--- src/rtl/riscv_su_stacker.sv ---
// Stacking-unit context datapath: pushes/pops a NUM_REGS-word register frame to/from memory
// under control of the arbiter status. Optional depth check: RISCV_SU_DEPTH_CHECK_EN.
module riscv_su_stacker #(
  parameter int unsigned ADDR_WIDTH   = 64,
  parameter int unsigned DATA_WIDTH   = 64,
  parameter int unsigned NUM_REGS     = 16,
  parameter int unsigned MAX_DEPTH    = 4,
  parameter int unsigned SU_FSM_WIDTH = 3
) (
  input  logic                           clk,
  input  logic                           nreset,
  input  logic [SU_FSM_WIDTH-1:0]        i_fsm_status,
  input  logic                           i_sp_load,
  input  logic [ADDR_WIDTH-1:0]          i_sp,
  output logic [ADDR_WIDTH-1:0]          o_sp,
  output logic [$clog2(MAX_DEPTH+1)-1:0] o_depth,
  output logic [$clog2(NUM_REGS)-1:0]    o_rf_raddr,
  input  logic [DATA_WIDTH-1:0]          i_rf_rdata,
  output logic                           o_rf_we,
  output logic [$clog2(NUM_REGS)-1:0]    o_rf_waddr,
  output logic [DATA_WIDTH-1:0]          o_rf_wdata,
  output logic                           o_mem_req,
  output logic                           o_mem_we,
  output logic [ADDR_WIDTH-1:0]          o_mem_addr,
  output logic [DATA_WIDTH-1:0]          o_mem_wdata,
  input  logic                           i_mem_gnt,
  input  logic                           i_mem_rvalid,
  input  logic [DATA_WIDTH-1:0]          i_mem_rdata,
  output logic                           o_all_in_stacked,
  output logic                           o_all_unstacked,
  output logic                           o_overflow
);

  localparam int unsigned IdxW   = $clog2(NUM_REGS);
  localparam int unsigned DepthW = $clog2(MAX_DEPTH + 1);

  localparam logic [IdxW-1:0]       LastIdx    = IdxW'(NUM_REGS - 1);
  localparam logic [DepthW-1:0]     MaxDepth   = DepthW'(MAX_DEPTH);
  localparam logic [ADDR_WIDTH-1:0] Bytes      = ADDR_WIDTH'(DATA_WIDTH / 8);
  localparam logic [ADDR_WIDTH-1:0] FrameBytes = ADDR_WIDTH'(NUM_REGS * (DATA_WIDTH / 8));

  typedef enum logic [2:0] {
    StIdle,
    StPush,
    StPopReq,
    StPopWait,
    StDone
  } state_e;

  state_e                  state_q, state_d;
  logic [IdxW-1:0]         idx_q, idx_d;
  logic [ADDR_WIDTH-1:0]   sp_q, sp_d;
  logic [DepthW-1:0]       depth_q, depth_d;
  logic                    pop_q, pop_d;
  logic                    stacked_q, stacked_d;
  logic                    unstacked_q, unstacked_d;

  logic st_stack, st_unstack, st_abort;

`ifdef RISCV_SU_DEPTH_CHECK_EN
  logic overflow_q;
  logic ovf_set;
`endif

  assign st_stack   = (i_fsm_status == SU_FSM_WIDTH'(1));
  assign st_unstack = (i_fsm_status == SU_FSM_WIDTH'(4));
  assign st_abort   = (i_fsm_status >= SU_FSM_WIDTH'(5));

  always_ff @(posedge clk or negedge nreset) begin
    if (!nreset) begin
      state_q     <= StIdle;
      idx_q       <= '0;
      sp_q        <= '0;
      depth_q     <= '0;
      pop_q       <= 1'b0;
      stacked_q   <= 1'b0;
      unstacked_q <= 1'b0;
    end else begin
      state_q     <= state_d;
      idx_q       <= idx_d;
      sp_q        <= sp_d;
      depth_q     <= depth_d;
      pop_q       <= pop_d;
      stacked_q   <= stacked_d;
      unstacked_q <= unstacked_d;
    end
  end

  always_comb begin
    state_d     = state_q;
    idx_d       = idx_q;
    sp_d        = sp_q;
    depth_d     = depth_q;
    pop_d       = pop_q;
    stacked_d   = 1'b0;
    unstacked_d = 1'b0;
    o_mem_req   = 1'b0;
    o_mem_we    = 1'b0;
    o_mem_addr  = '0;
    o_rf_we     = 1'b0;
`ifdef RISCV_SU_DEPTH_CHECK_EN
    ovf_set     = 1'b0;
`endif

    unique case (state_q)
      StIdle: begin
        if (i_sp_load && (depth_q == '0)) begin
          sp_d = i_sp;
        end
        if (st_stack) begin
`ifdef RISCV_SU_DEPTH_CHECK_EN
          // A full stack refuses the push; the arbiter is expected to abort.
          if (depth_q == MaxDepth) begin
            ovf_set = 1'b1;
          end else begin
            state_d = StPush;
            idx_d   = '0;
            pop_d   = 1'b0;
          end
`else
          state_d = StPush;
          idx_d   = '0;
          pop_d   = 1'b0;
`endif
        end else if (st_unstack) begin
          idx_d = '0;
          pop_d = 1'b1;
          if (depth_q != '0) begin
            state_d = StPopReq;
          end else begin
            unstacked_d = 1'b1;
            state_d     = StDone;
          end
        end
      end

      StPush: begin
        o_mem_req  = 1'b1;
        o_mem_we   = 1'b1;
        o_mem_addr = sp_q - ((ADDR_WIDTH'(idx_q) + ADDR_WIDTH'(1)) * Bytes);
        if (i_mem_gnt) begin
          if (idx_q == LastIdx) begin
            idx_d     = '0;
            sp_d      = sp_q - FrameBytes;
            depth_d   = (depth_q == MaxDepth) ? depth_q : depth_q + DepthW'(1);
            stacked_d = 1'b1;
            state_d   = StDone;
          end else begin
            idx_d = idx_q + IdxW'(1);
          end
        end
      end

      StPopReq: begin
        o_mem_req  = 1'b1;
        o_mem_addr = sp_q + (ADDR_WIDTH'(LastIdx - idx_q) * Bytes);
        if (i_mem_gnt) begin
          state_d = StPopWait;
        end
      end

      StPopWait: begin
        if (i_mem_rvalid) begin
          o_rf_we = 1'b1;
          if (idx_q != LastIdx) begin
            idx_d   = idx_q + IdxW'(1);
            state_d = StPopReq;
          end else begin
            idx_d       = '0;
            sp_d        = sp_q + FrameBytes;
            depth_d     = (depth_q == '0) ? depth_q : depth_q - DepthW'(1);
            unstacked_d = 1'b1;
            state_d     = StDone;
          end
        end
      end

      StDone: begin
        // Wait for the arbiter to leave the triggering status so one request yields one frame.
        if ((pop_q && !st_unstack) || (!pop_q && !st_stack)) begin
          state_d = StIdle;
        end
      end

      default: begin
        state_d = StIdle;
      end
    endcase

    // Abort withdraws the request at once; sp and depth only commit on completion.
    if (st_abort && (state_q != StIdle)) begin
      state_d     = StIdle;
      idx_d       = '0;
      sp_d        = sp_q;
      depth_d     = depth_q;
      stacked_d   = 1'b0;
      unstacked_d = 1'b0;
      o_mem_req   = 1'b0;
      o_mem_we    = 1'b0;
      o_rf_we     = 1'b0;
    end
  end

`ifdef RISCV_SU_DEPTH_CHECK_EN
  always_ff @(posedge clk or negedge nreset) begin
    if (!nreset) begin
      overflow_q <= 1'b0;
    end else if (ovf_set) begin
      overflow_q <= 1'b1;
    end
  end
  assign o_overflow = overflow_q;
`else
  assign o_overflow = 1'b0;
`endif

  assign o_sp             = sp_q;
  assign o_depth          = depth_q;
  assign o_rf_raddr       = idx_q;
  assign o_rf_waddr       = idx_q;
  assign o_rf_wdata       = i_mem_rdata;
  assign o_mem_wdata      = i_rf_rdata;
  assign o_all_in_stacked = stacked_q;
  assign o_all_unstacked  = unstacked_q;

endmodule

--- config.mk ---
export PLATFORM = asap7
export DESIGN_NAME = riscv_su_stacker
export DESIGN_NICKNAME = d
export VERILOG_FILES = /design/src/rtl/riscv_su_stacker.sv
export SDC_FILE = /design/constraint.sdc
export NUM_CORES = 1
export LEC_CHECK = 0
export BUFFER_PORTS_ARGS = -buffer_cell BUFx2_ASAP7_75t_R
export CAP_MARGIN = 20
export CORE_ASPECT_RATIO = 0.5
export CORE_UTILIZATION = 59
export CORNER = TC
export DETAILED_ROUTE_END_ITERATION = 7
export PLACE_DENSITY = 0.95
export SYNTH_ARGS = -nofsm -noshare
export SYNTH_HDL_FRONTEND = slang
export SYNTH_SLANG_ARGS = --single-unit
export TNS_END_PERCENT = 5
--- constraint.sdc ---
# times in ps, capacitances in fF
create_clock -name clk -period 1956 [get_ports clk]
set_clock_uncertainty 10 [all_clocks]
set_input_delay 97.8 -clock clk [delete_from_list [all_inputs] [get_ports clk]]
set_output_delay 97.8 -clock clk [all_outputs]
set_load 2 [all_outputs]
==> results_dict.tcl, run 1 <==
set metrics [dict create \
    port_buffers 215 \
    whs_ps 34.2 \
    comb_power_share_pct 81.8 \
    placedInstanceArea_um2 197 \
    utilization_pct 61.4 \
    drt-m2-wl_mm 1.53 \
    peakVddDrop_mv 1.71 \
    clkPwrFrac_pct 4.0 \
    routed_via_density 9.51 \
    via_count 18100 \
    m4_length_mm 1.08 \
    finalSetupTns_ps 0 \
    hold_violations 0 \
    slowest_delay_ps 132 \
    cts_max_level 3 \
    drtPass1Iterations 4 \
    grt_pass1_wl_mm 8.23 \
    worst_pin_slew_ps 301 \
    path_delay_family "simple AND/OR/NAND/NOR gates" \
    drt-initial-drc-count 644 \
    rsz0062_at_grt "no" \
    drive_gt1_share_pct 36.5 \
    startpoint_type "register" \
    worstSetupPathType "register to output port" \
    grt_overflow_total 0 \
    clock-sinks 77 \
    dieHeight_um 14.8 \
    initial_utilization_pct 59.8 \
    setup_ws_ps 1118 \
    crit_path_cell_trace "AND2x2 > AND2x2 > BUFx6f > XNOR2x2 > INVx1 > AND5x1 > AND5x1 > AO21x1 > AO21x1 > XNOR2x2 > AND2x2 > BUFx2" \
    cts_tree "built" \
    cap_violations 0 \
    dr_wl_m3_mm 2.58 \
    cts_resized 0 \
    synth_top_area_share_pct 15.0 \
    final_nets 1980 \
    grt_usage_pct 15.6 \
    fin_area_um2 200 \
    area_growth_pct 2.73 \
    status "finished, final reports clean" \
    cts-buffers-inserted 9 \
    gp_congestion 0.667 \
    avgRoutedWirePerCell_um 2.95 \
    required_ps 1848 \
    synth.most_common_cell "BUFx2" \
    relSlewSlack_pct 6.08 \
    p_leak_nw 152 \
    die_w_um 27.7 \
    dieArea_um2 411 \
    netSwitchingPower_w 0.000502 \
    wl_mm 5.60 \
    ys_top_cells_by_area "DFFASRHQNx1 (15%), XNOR2x2 (12%), BUFx2 (10%)" \
    clockRootBuffer "BUFx8" \
    avgSynthCellArea_um2 0.111 \
    clock_path_buffers 2 \
    synth_cell_type_count 49 \
    postCtsHoldBufs 0 \
    core_area_um2 325 \
    dp.final_hpwl_mm 4.14 \
    worstPathArrival_ps 730 \
    syn_area_um2 195 \
    maxSlewViolCount 0 \
    grt_max_degree 98 \
    path_common_cell "AND2x2" \
    yosysWarnings 1 \
    worstHoldPathType "input port to async pin" \
    antennaDiodeCount 0 \
    worst-path-buf-inv 3 \
    yosysTopAreaCell "DFFASRHQNx1" \
    cp_max_fo 93 \
    synth_common_cells "BUFx2 (268), XNOR2x2 (142), INVx1 (137)" \
    finalSetupViolCount 0 \
    p_sw_share_pct 50.4 \
    rr_startpoint "state_q[0]$_DFFE_PN0P_" \
    min_period_ps 838 \
    synth_async_sr_flop_share_pct 100 \
    fill_cells 1637 \
    seq_area_frac_synth_pct 15.0 \
    powerDensity_nw_per_um2 4980 \
    synthCells 1750 \
    end_kind "output port" \
    ioPinCount 473 \
    clk_latency_ps 59 \
    num_rows 47 \
    grt_pass1_vias 15200 \
    remaining_drc_errors 0 \
    seq_power_share_pct 14.1 \
    path_clk_slew_ps 20 \
    dr.max_layer_used "M7" \
    critPathLaunch "state_q[0]$_DFFE_PN0P_" \
    ys.flop_type "DFFASRHQNx1" \
    cts_setup_buffers 0 \
    dp_slack_ps 1232 \
    drtAntennaViolNets 0 \
    crit_slowest_cell "DFFASRHQNx1" \
    yosys_register_bits 77 \
    p_int_w 0.000494 \
    fin_crit_sh_pct 42.8 \
    max_freq_mhz 1190 \
]
## metrics by stage
step                power [W]  instances
global placement     0.000931       1885
floorplan            0.000812       1826
global route          0.00102       1901
finish               0.000996       1901
CTS                  0.000980       1901
detailed placement   0.000938       1885
## power groups by stage
stage          Sequential (W)  Clock [W]  Combinational (W)
5_1_grt              0.000142  0.0000420           0.000836
6_report             0.000141  0.0000402           0.000815
4_1_cts              0.000138  0.0000401           0.000802
3_3_place_gp         0.000138          0           0.000793
3_5_place_dp         0.000139          0           0.000800
2_1_floorplan       0.0000894          0           0.000723
## final timing paths
check,slack [ps],endpoint,cells after the start
min in group clk,46,o_sp[0]$_DFFE_PN0P_,1
max in group asynchronous,1748,o_sp[19]$_DFFE_PN0P_,2
setup reg to reg,1251,o_sp[63]$_DFFE_PN0P_,11
hold reg to reg,46,o_sp[0]$_DFFE_PN0P_,1
setup / recovery,1118,o_mem_addr[63],12
hold / removal,34,o_sp[29]$_DFFE_PN0P_,1
## layout by cell type, fill, tap and decap left out, types with 9 or more instances in the layout
cell type / n
OR2x2: 25
AO21x1: 134
OR5x1: 15
AOI21x1: 17
OA21x2: 76
BUFx8: 9
INVx1: 137
BUFx2: 216
OAI22x1: 16
AOI22x1: 28
OAI21x1: 65
OA31x2: 9
AO32x1: 46
AND2x2: 98
TIEHIx1: 77
XNOR2x2: 142
NOR2x1: 55
NAND2x1: 103
AO221x1: 9
AO22x1: 47
OR3x1: 63
AND5x1: 10
OA22x2: 16
AND3x1: 104
OA211x2: 17
AND4x1: 67
DFFASRHQNx1: 77
OR4x1: 38
## layout make-up
class	instances	area (µm²)	area share, %
Clock inverter	6	1.27	0.634
Tap cell	118	3.44	1.72
Inverter	141	6.24	3.12
Clock buffer	10	1.65	0.824
Sequential cell	77	29.2	14.6
Multi-Input combinational cell	1245	138	69.0
Timing Repair Buffer	226	16.8	8.41
Tie cell	78	3.41	1.71
## cell families (layout without fill, tap and decap cells)
group / Yosys count / in the layout / synth area share [%]
and+or+nand+nor: 593 / 593 / 28.3
DFF: 77 / 77 / 15.0
buffers and inverters: 426 / 383 / 14.1
xor gates and xnor gates: 146 / 146 / 12.1
other: 2 / 78 / 0.0449
AOI/OAI and AO/OA: 502 / 502 / 30.2
adders and majority gates: 4 / 4 / 0.345
## registers in the layout (all words and copies together), names as in the netlist
name and cells:
o_all_in_stacked 1, o_all_unstacked 1, o_depth 3, o_rf_raddr 4
o_sp 64, pop_q 1, state_q 3
## worst reg2reg max path, stage delays in order, from the launching register on
cell and delay (ps):
DFFASRHQNx1 127, OR3x2 104, INVx2 27, BUFx3 87
AO32x2 78, AO221x2 34, AO221x1 59, OA22x2 47
NOR2x2 19, OR5x1 46, OA211x2 37, OA22x2 26
## routing by layer
metal	vias to the layer above	track usage, %
M7	-	0
M6	3	0.475
M5	63	6.39
M4	533	5.30
M3	2339	30.2
M2	9107	34.3
M1	6041	-
(Power assumes the default switching activity.)
==> inputs of run 2 (changes only) <==
- ABC_AREA: default -> 1
- CORE_UTILIZATION: 59 -> 51
- PLACE_DENSITY: 0.95 -> 0.93
- clock period: 1956 -> 750 ps (I/O delays scaled with it)
==> run 2 against run 1 <==
Worst hold slack got worse by 37 ps. Sequential share of layout area decreased by 3.2 points. Area after synthesis increased by 24%. First-iteration DRC count decreased by 30%. Core utilization decreased by 6.4 points. Global-route usage decreased by 1.9 points. The flow now finishes with violations (negative hold slack). Synthesized cell count increased by 33%. Critical path type unchanged. Worst setup slack got worse by 1000 ps.
==> results_dict.tcl, run 2 <==
set metrics [dict create \
    drtPass1Iterations 6 \
    rsz0062_at_grt "no" \
    cts-buffers-inserted 9 \
    drt-initial-drc-count 449 \
    yosysTopAreaCell "XOR2x2" \
    syn_area_um2 242 \
    cts_tree "built" \
    via_count 21100 \
    worstSetupPathType "register to output port" \
    grt_pass1_wl_mm 9.88 \
    yosys_register_bits 77 \
    synth_common_cells "INVx1 (341), AO21x1 (262), NOR2x1 (252)" \
    min_period_ps 679 \
    dieHeight_um 17.4 \
    dp.cells 2570 \
    clock_path_buffers 2 \
    die_w_um 32.8 \
    setup_ws_ps 71.5 \
    grt_overflow_total 0 \
    status "finished, violations left" \
    core_area_um2 465 \
    port_buffers 215 \
    routed_via_density 8.05 \
    critPathLaunch "state_q[1]$_DFFE_PN0P_" \
    layout.cells.non_filler 2626 \
    critPathCapture "o_mem_addr[62]" \
    final_nets 2682 \
    synthCells 2334 \
    reg2reg_to "o_sp[57]$_DFFE_PN0P_" \
    synth.most_common_cell "INVx1" \
    path_clk_slew_ps 21 \
    area_growth_pct 5.67 \
    worstPathArrival_ps 631 \
    ioPinCount 473 \
    fin_crit_sh_pct 90.5 \
    synth_cell_type_count 42 \
    clockRootBuffer "BUFx8" \
    final_cell_mix "INVx1 (340), AO21x1 (262), BUFx2 (255)" \
    largest_reg_flops 64 \
    maxSlewViolCount 0 \
    grt_max_degree 139 \
    ys.flop_type "DFFASRHQNx1" \
    num_rows 56 \
    hold_violations 1 \
    cap_violations 0 \
    wl_mm 6.69 \
    synth_top_area_share_pct 12.7 \
    drtAntennaViolNets 0 \
    gp_congestion 0.641 \
    grt_pass1_vias 18800 \
    ys_top_cells_by_area "XOR2x2 (13%), DFFASRHQNx1 (12%), AO21x1 (9.5%)" \
    synth_async_sr_flop_share_pct 100 \
    ff2ff_setup_slack_ps 140 \
    end_kind "output port" \
    violations "negative hold slack" \
    fill_cells 2004 \
    worstHoldPathType "input port to async pin" \
    max_freq_mhz 1470 \
    cts_setup_buffers 0 \
    startpoint_type "register" \
    clock-sinks 77 \
    avgSynthCellArea_um2 0.104 \
    seq_area_frac_synth_pct 12.0 \
    finalSetupViolCount 0 \
    dieArea_um2 572 \
    whs_ps -3.26 \
    yosysWarnings 1 \
    avgRoutedWirePerCell_um 2.55 \
    relSlewSlack_pct 5.61 \
    reg2reg_depth 13 \
    remaining_drc_errors 0 \
    cp_max_fo 53 \
    cts_max_level 3 \
    antennaDiodeCount 0 \
    final_common_cell "INVx1" \
    initial_utilization_pct 52.1 \
    drive_gt1_share_pct 30.2 \
    clk_latency_ps 61 \
    required_ps 703 \
    rr_startpoint "state_q[1]$_DFFE_PN0P_" \
    dp_slack_ps 151 \
    finalSetupTns_ps 0 \
    grt_usage_pct 13.7 \
    worst_pin_slew_ps 302 \
    dp.final_hpwl_mm 5.52 \
]
==> run 2: cell count changes after synthesis, sizes merged, moves of 130 or more <==
cell	change
XNOR2	-141
NAND2	+147
OAI21	+130
XOR2	+197
INV	+208
NOR2	+201
AOI21	+133
==> run 2: metal layers <==
metal	track usage, %	vias to the layer above	wire, µm
M3	27.4	2209	3110
M1	-	7548	-
M2	29.4	10800	1960
M6	0.334	2	13
M5	4.94	51	429
M7	0.0997	-	5
M4	5.17	541	1180
==> run 2: stage by stage <==
step,area [µm²],util [%]
3_3_place_gp,250,53.7
2_1_floorplan,246,-
3_5_place_dp,250,53.7
4_1_cts,256,55.0
6_report,256,55.0
5_1_grt,256,55.0
==> run 2: repair_timing <==
item	CTS	global route
resized for setup	0	0
hold endpoints to repair	66	0
hold buffers	40	0
endpoints found under the setup margin	0	0
==> run 2: cell type report <==
| type | count | area (µm²) | share of cell area (%) |
|---|---|---|---|
| clock inverters | 7 | 1.44 | 0.564 |
| repair buffers | 264 | 19.8 | 7.73 |
| tie cells | 78 | 3.41 | 1.33 |
| clock buffers | 9 | 1.57 | 0.615 |
| inverters | 349 | 15.4 | 6.02 |
| multi-input cells | 1701 | 181 | 70.7 |
| flip-flops and latches | 77 | 29.2 | 11.4 |
| well taps | 141 | 4.11 | 1.61 |
==> run 2: cells by family (layout without fill, tap and decap cells) <==
| family | after synthesis | in the layout | synth area share [%] |
|---|---|---|---|
| fa+ha+maj | 3 | 3 | 0.223 |
| simple gates | 738 | 738 | 28.4 |
| other cells | 2 | 78 | 0.0361 |
| xor+xnor | 202 | 202 | 13.4 |
| buf+inv | 554 | 629 | 13.2 |
| compound gates | 758 | 758 | 32.8 |
| flops | 77 | 77 | 12.0 |
==> run 2: how the worst min path moves through the flow <==
| stage | endpoint | from |
|---|---|---|
| after global routing | o_sp[41]$_DFFE_PN0P_ | nreset |
| after global placement | o_all_in_stacked$_DFF_PN0_ | i_mem_gnt |
| after detailed placement | o_all_in_stacked$_DFF_PN0_ | i_mem_gnt |
| after CTS | o_sp[41]$_DFFE_PN0P_ | nreset |
| final | o_sp[41]$_DFFE_PN0P_ | nreset |
| after floorplan | o_all_in_stacked$_DFF_PN0_ | nreset |
==> run 2: worst max-delay path, cell delays in order, from the launching register on <==
cell and delay [ps]:
DFFASRHQNx1 99, INVx2 31, NAND2x2 70, BUFx10 65, XOR2x2 40, NOR2x1 21, INVx1 19, NOR2x1 21
NAND2x1 28, NOR2x1 25, NAND2x1 21, NOR2x2 21, OAI21x1 25, AO21x1 24, AOI21x1 10, BUFx2 30
Power of run 2 is not shown: default switching activity piles up to over one toggle a cycle in this logic, so the estimate is an artifact.
==> inputs of run 3 (changes only) <==
- PLACE_DENSITY: 0.93 -> 0.81
==> run 3 against run 2 <==
The flow now finishes without violations. Via count down 2.8%. Wire length decreased by 2.3%. Cell count about the same. Design area is 0.25% lower. Core utilization is 0.14 points lower. Non-clock buffer count rose by 1. Worst setup slack gained 7.8 ps. Worst hold slack improved by 7.5 ps.
==> results_dict.tcl, run 3 (synthesis gave the netlist of run 2 again) <==
set metrics [dict create \
    worst_hold_path.num_cells 3 \
    final_cell_mix "INVx1 (340), AO21x1 (262), BUFx2 (254)" \
    ioPinCount 473 \
    avgRoutedWirePerCell_um 2.49 \
    remaining_drc_errors 0 \
    fill_cells 2557 \
    m4_length_um 977 \
    fin_crit_sh_pct 89.4 \
    rsz0062_at_grt "no" \
    slowest_delay_ps 96 \
    final_common_cell "INVx1" \
    startpoint_type "register" \
    max_freq_mhz 1490 \
    worstPathArrival_ps 623 \
    antennaDiodeCount 0 \
    path_clk_slew_ps 19 \
    clock_path_buffers 2 \
    clock-sinks 77 \
    cap_violations 0 \
    final_nets 2683 \
    reg2reg_depth 9 \
    grt_overflow_total 0 \
    min-delay-start "i_sp[2]" \
    cts-buffers-inserted 9 \
    critPathLaunch "state_q[1]$_DFFE_PN0P_" \
    layout.cells.non_filler 2627 \
    finalSetupViolCount 0 \
    dieArea_um2 572 \
    cts_setup_buffers 0 \
    num_rows 56 \
    drtPass1Iterations 4 \
    maxSlewViolCount 0 \
    placedInstanceArea_um2 250 \
    drt-m2-wl_mm 2.23 \
    end_kind "output port" \
    finalSetupTns_ps 0 \
    drtAntennaViolNets 0 \
    worst_pin_slew_ps 248 \
    gp_congestion 0.666 \
    drive_gt1_share_pct 30.2 \
    dp.cells 2572 \
    worst-path-buf-inv 4 \
    dr_wl_m3_mm 3.02 \
    hold_violations 0 \
    fin_area_um2 255 \
    dp.final_hpwl_mm 5.54 \
    path_common_cell "NAND2x1" \
    utilization_pct 54.9 \
    wl_mm 6.54 \
    path_delay_family "simple AND/OR/NAND/NOR gates" \
    port_buffers 215 \
    crit_path_cell_trace "INVx2 > NAND2x2 > BUFx6f > XOR2x2 > INVx1 > NAND2x1 > NOR2x1 > AOI21x1 > NAND2x1 > NAND2x1 > AOI21x1 > NAND2x1 > AO21x1 > AOI21x1 > BUFx2" \
    clockRootBuffer "BUFx8" \
    routed_via_density 7.81 \
    dieHeight_um 17.4 \
    worstHoldPathType "input port to register" \
    relSlewSlack_pct 22.4 \
    grt_pass1_vias 18200 \
    drt-initial-drc-count 409 \
    grt_usage_pct 13.4 \
    initial_utilization_pct 52.1 \
    grt_max_degree 111 \
    rr_startpoint "state_q[0]$_DFFE_PN0P_" \
    crit_slowest_cell "DFFASRHQNx1" \
    cts_max_level 3 \
    required_ps 703 \
    die_w_um 32.8 \
    min_period_ps 671 \
    area_growth_pct 5.41 \
    worstSetupPathType "register to output port" \
    status "finished, final reports clean" \
    cp_max_fo 31 \
    core_area_um2 465 \
    via_count 20500 \
    clk_latency_ps 57 \
    crit_cells 15 \
    largest_reg_flops 64 \
    cts_tree "built" \
    grt_pass1_wl_mm 9.62 \
]
[run 3: layout make-up]
class / count / area (µm²) / area share (%)
clock inverter: 6 / 0.554 / 0.217
tie: 78 / 3.41 / 1.34
tap: 141 / 4.11 / 1.61
clock buffer: 10 / 1.78 / 0.696
timing repair buffer: 265 / 19.8 / 7.76
multi-input combinational: 1701 / 181 / 70.9
sequential: 77 / 29.2 / 11.4
inverter: 349 / 15.4 / 6.03
[run 3: what timing repair did]
item / 4_1_cts / 5_1_grt
setup endpoints to repair: 0 / 0
endpoints found under the hold margin: 43 / 0
hold buffers: 39 / 0
gates resized for setup: 0 / 0
[run 3: worst register-to-register path, stage delays in order, from the launching register on]
cell and delay, ps:
DFFASRHQNx1 95, NOR2x1 100, NAND2x1 77, NOR2x1 31
OR3x1 36, NOR2x1 20, BUFx6f 49, OA21x2 122
OAI21x1 13, NAND2x1 18
[run 3: path summary, 6_finish.rpt]
path | endpoint | slack [ps]
max in group asynchronous | o_sp[12]$_DFFE_PN0P_ | 594
worst max-delay path | o_mem_addr[56] | 79
min in group asynchronous | o_sp[57]$_DFFE_PN0P_ | 5
worst min register to register | pop_q$_DFFE_PN0P_ | 65
worst max register to register | o_sp[41]$_DFFE_PN0P_ | 159
worst min-delay path | o_sp[2]$_DFFE_PN0P_ | 4
[run 3: per-stage QoR]
step	hold slack, ps	setup WS (ps)
finish	4.19	79.3
global route	3.18	58.3
CTS	0.962	88.1
detailed placement	53.1	151
global placement	53.2	166
floorplan	6.34	218
[run 3: routing by layer]
layer  GRT usage, %  vias to the layer above  share of wire, %
M1                -                     7552                 -
M5             3.44                       28               4.6
M6            0.119                        2              0.17
M7                0                        -             0.015
M2             31.3                    10700                34
M3             26.5                     1776                46
M4             3.81                      438                15
Power of run 3 is left out for the same reason.
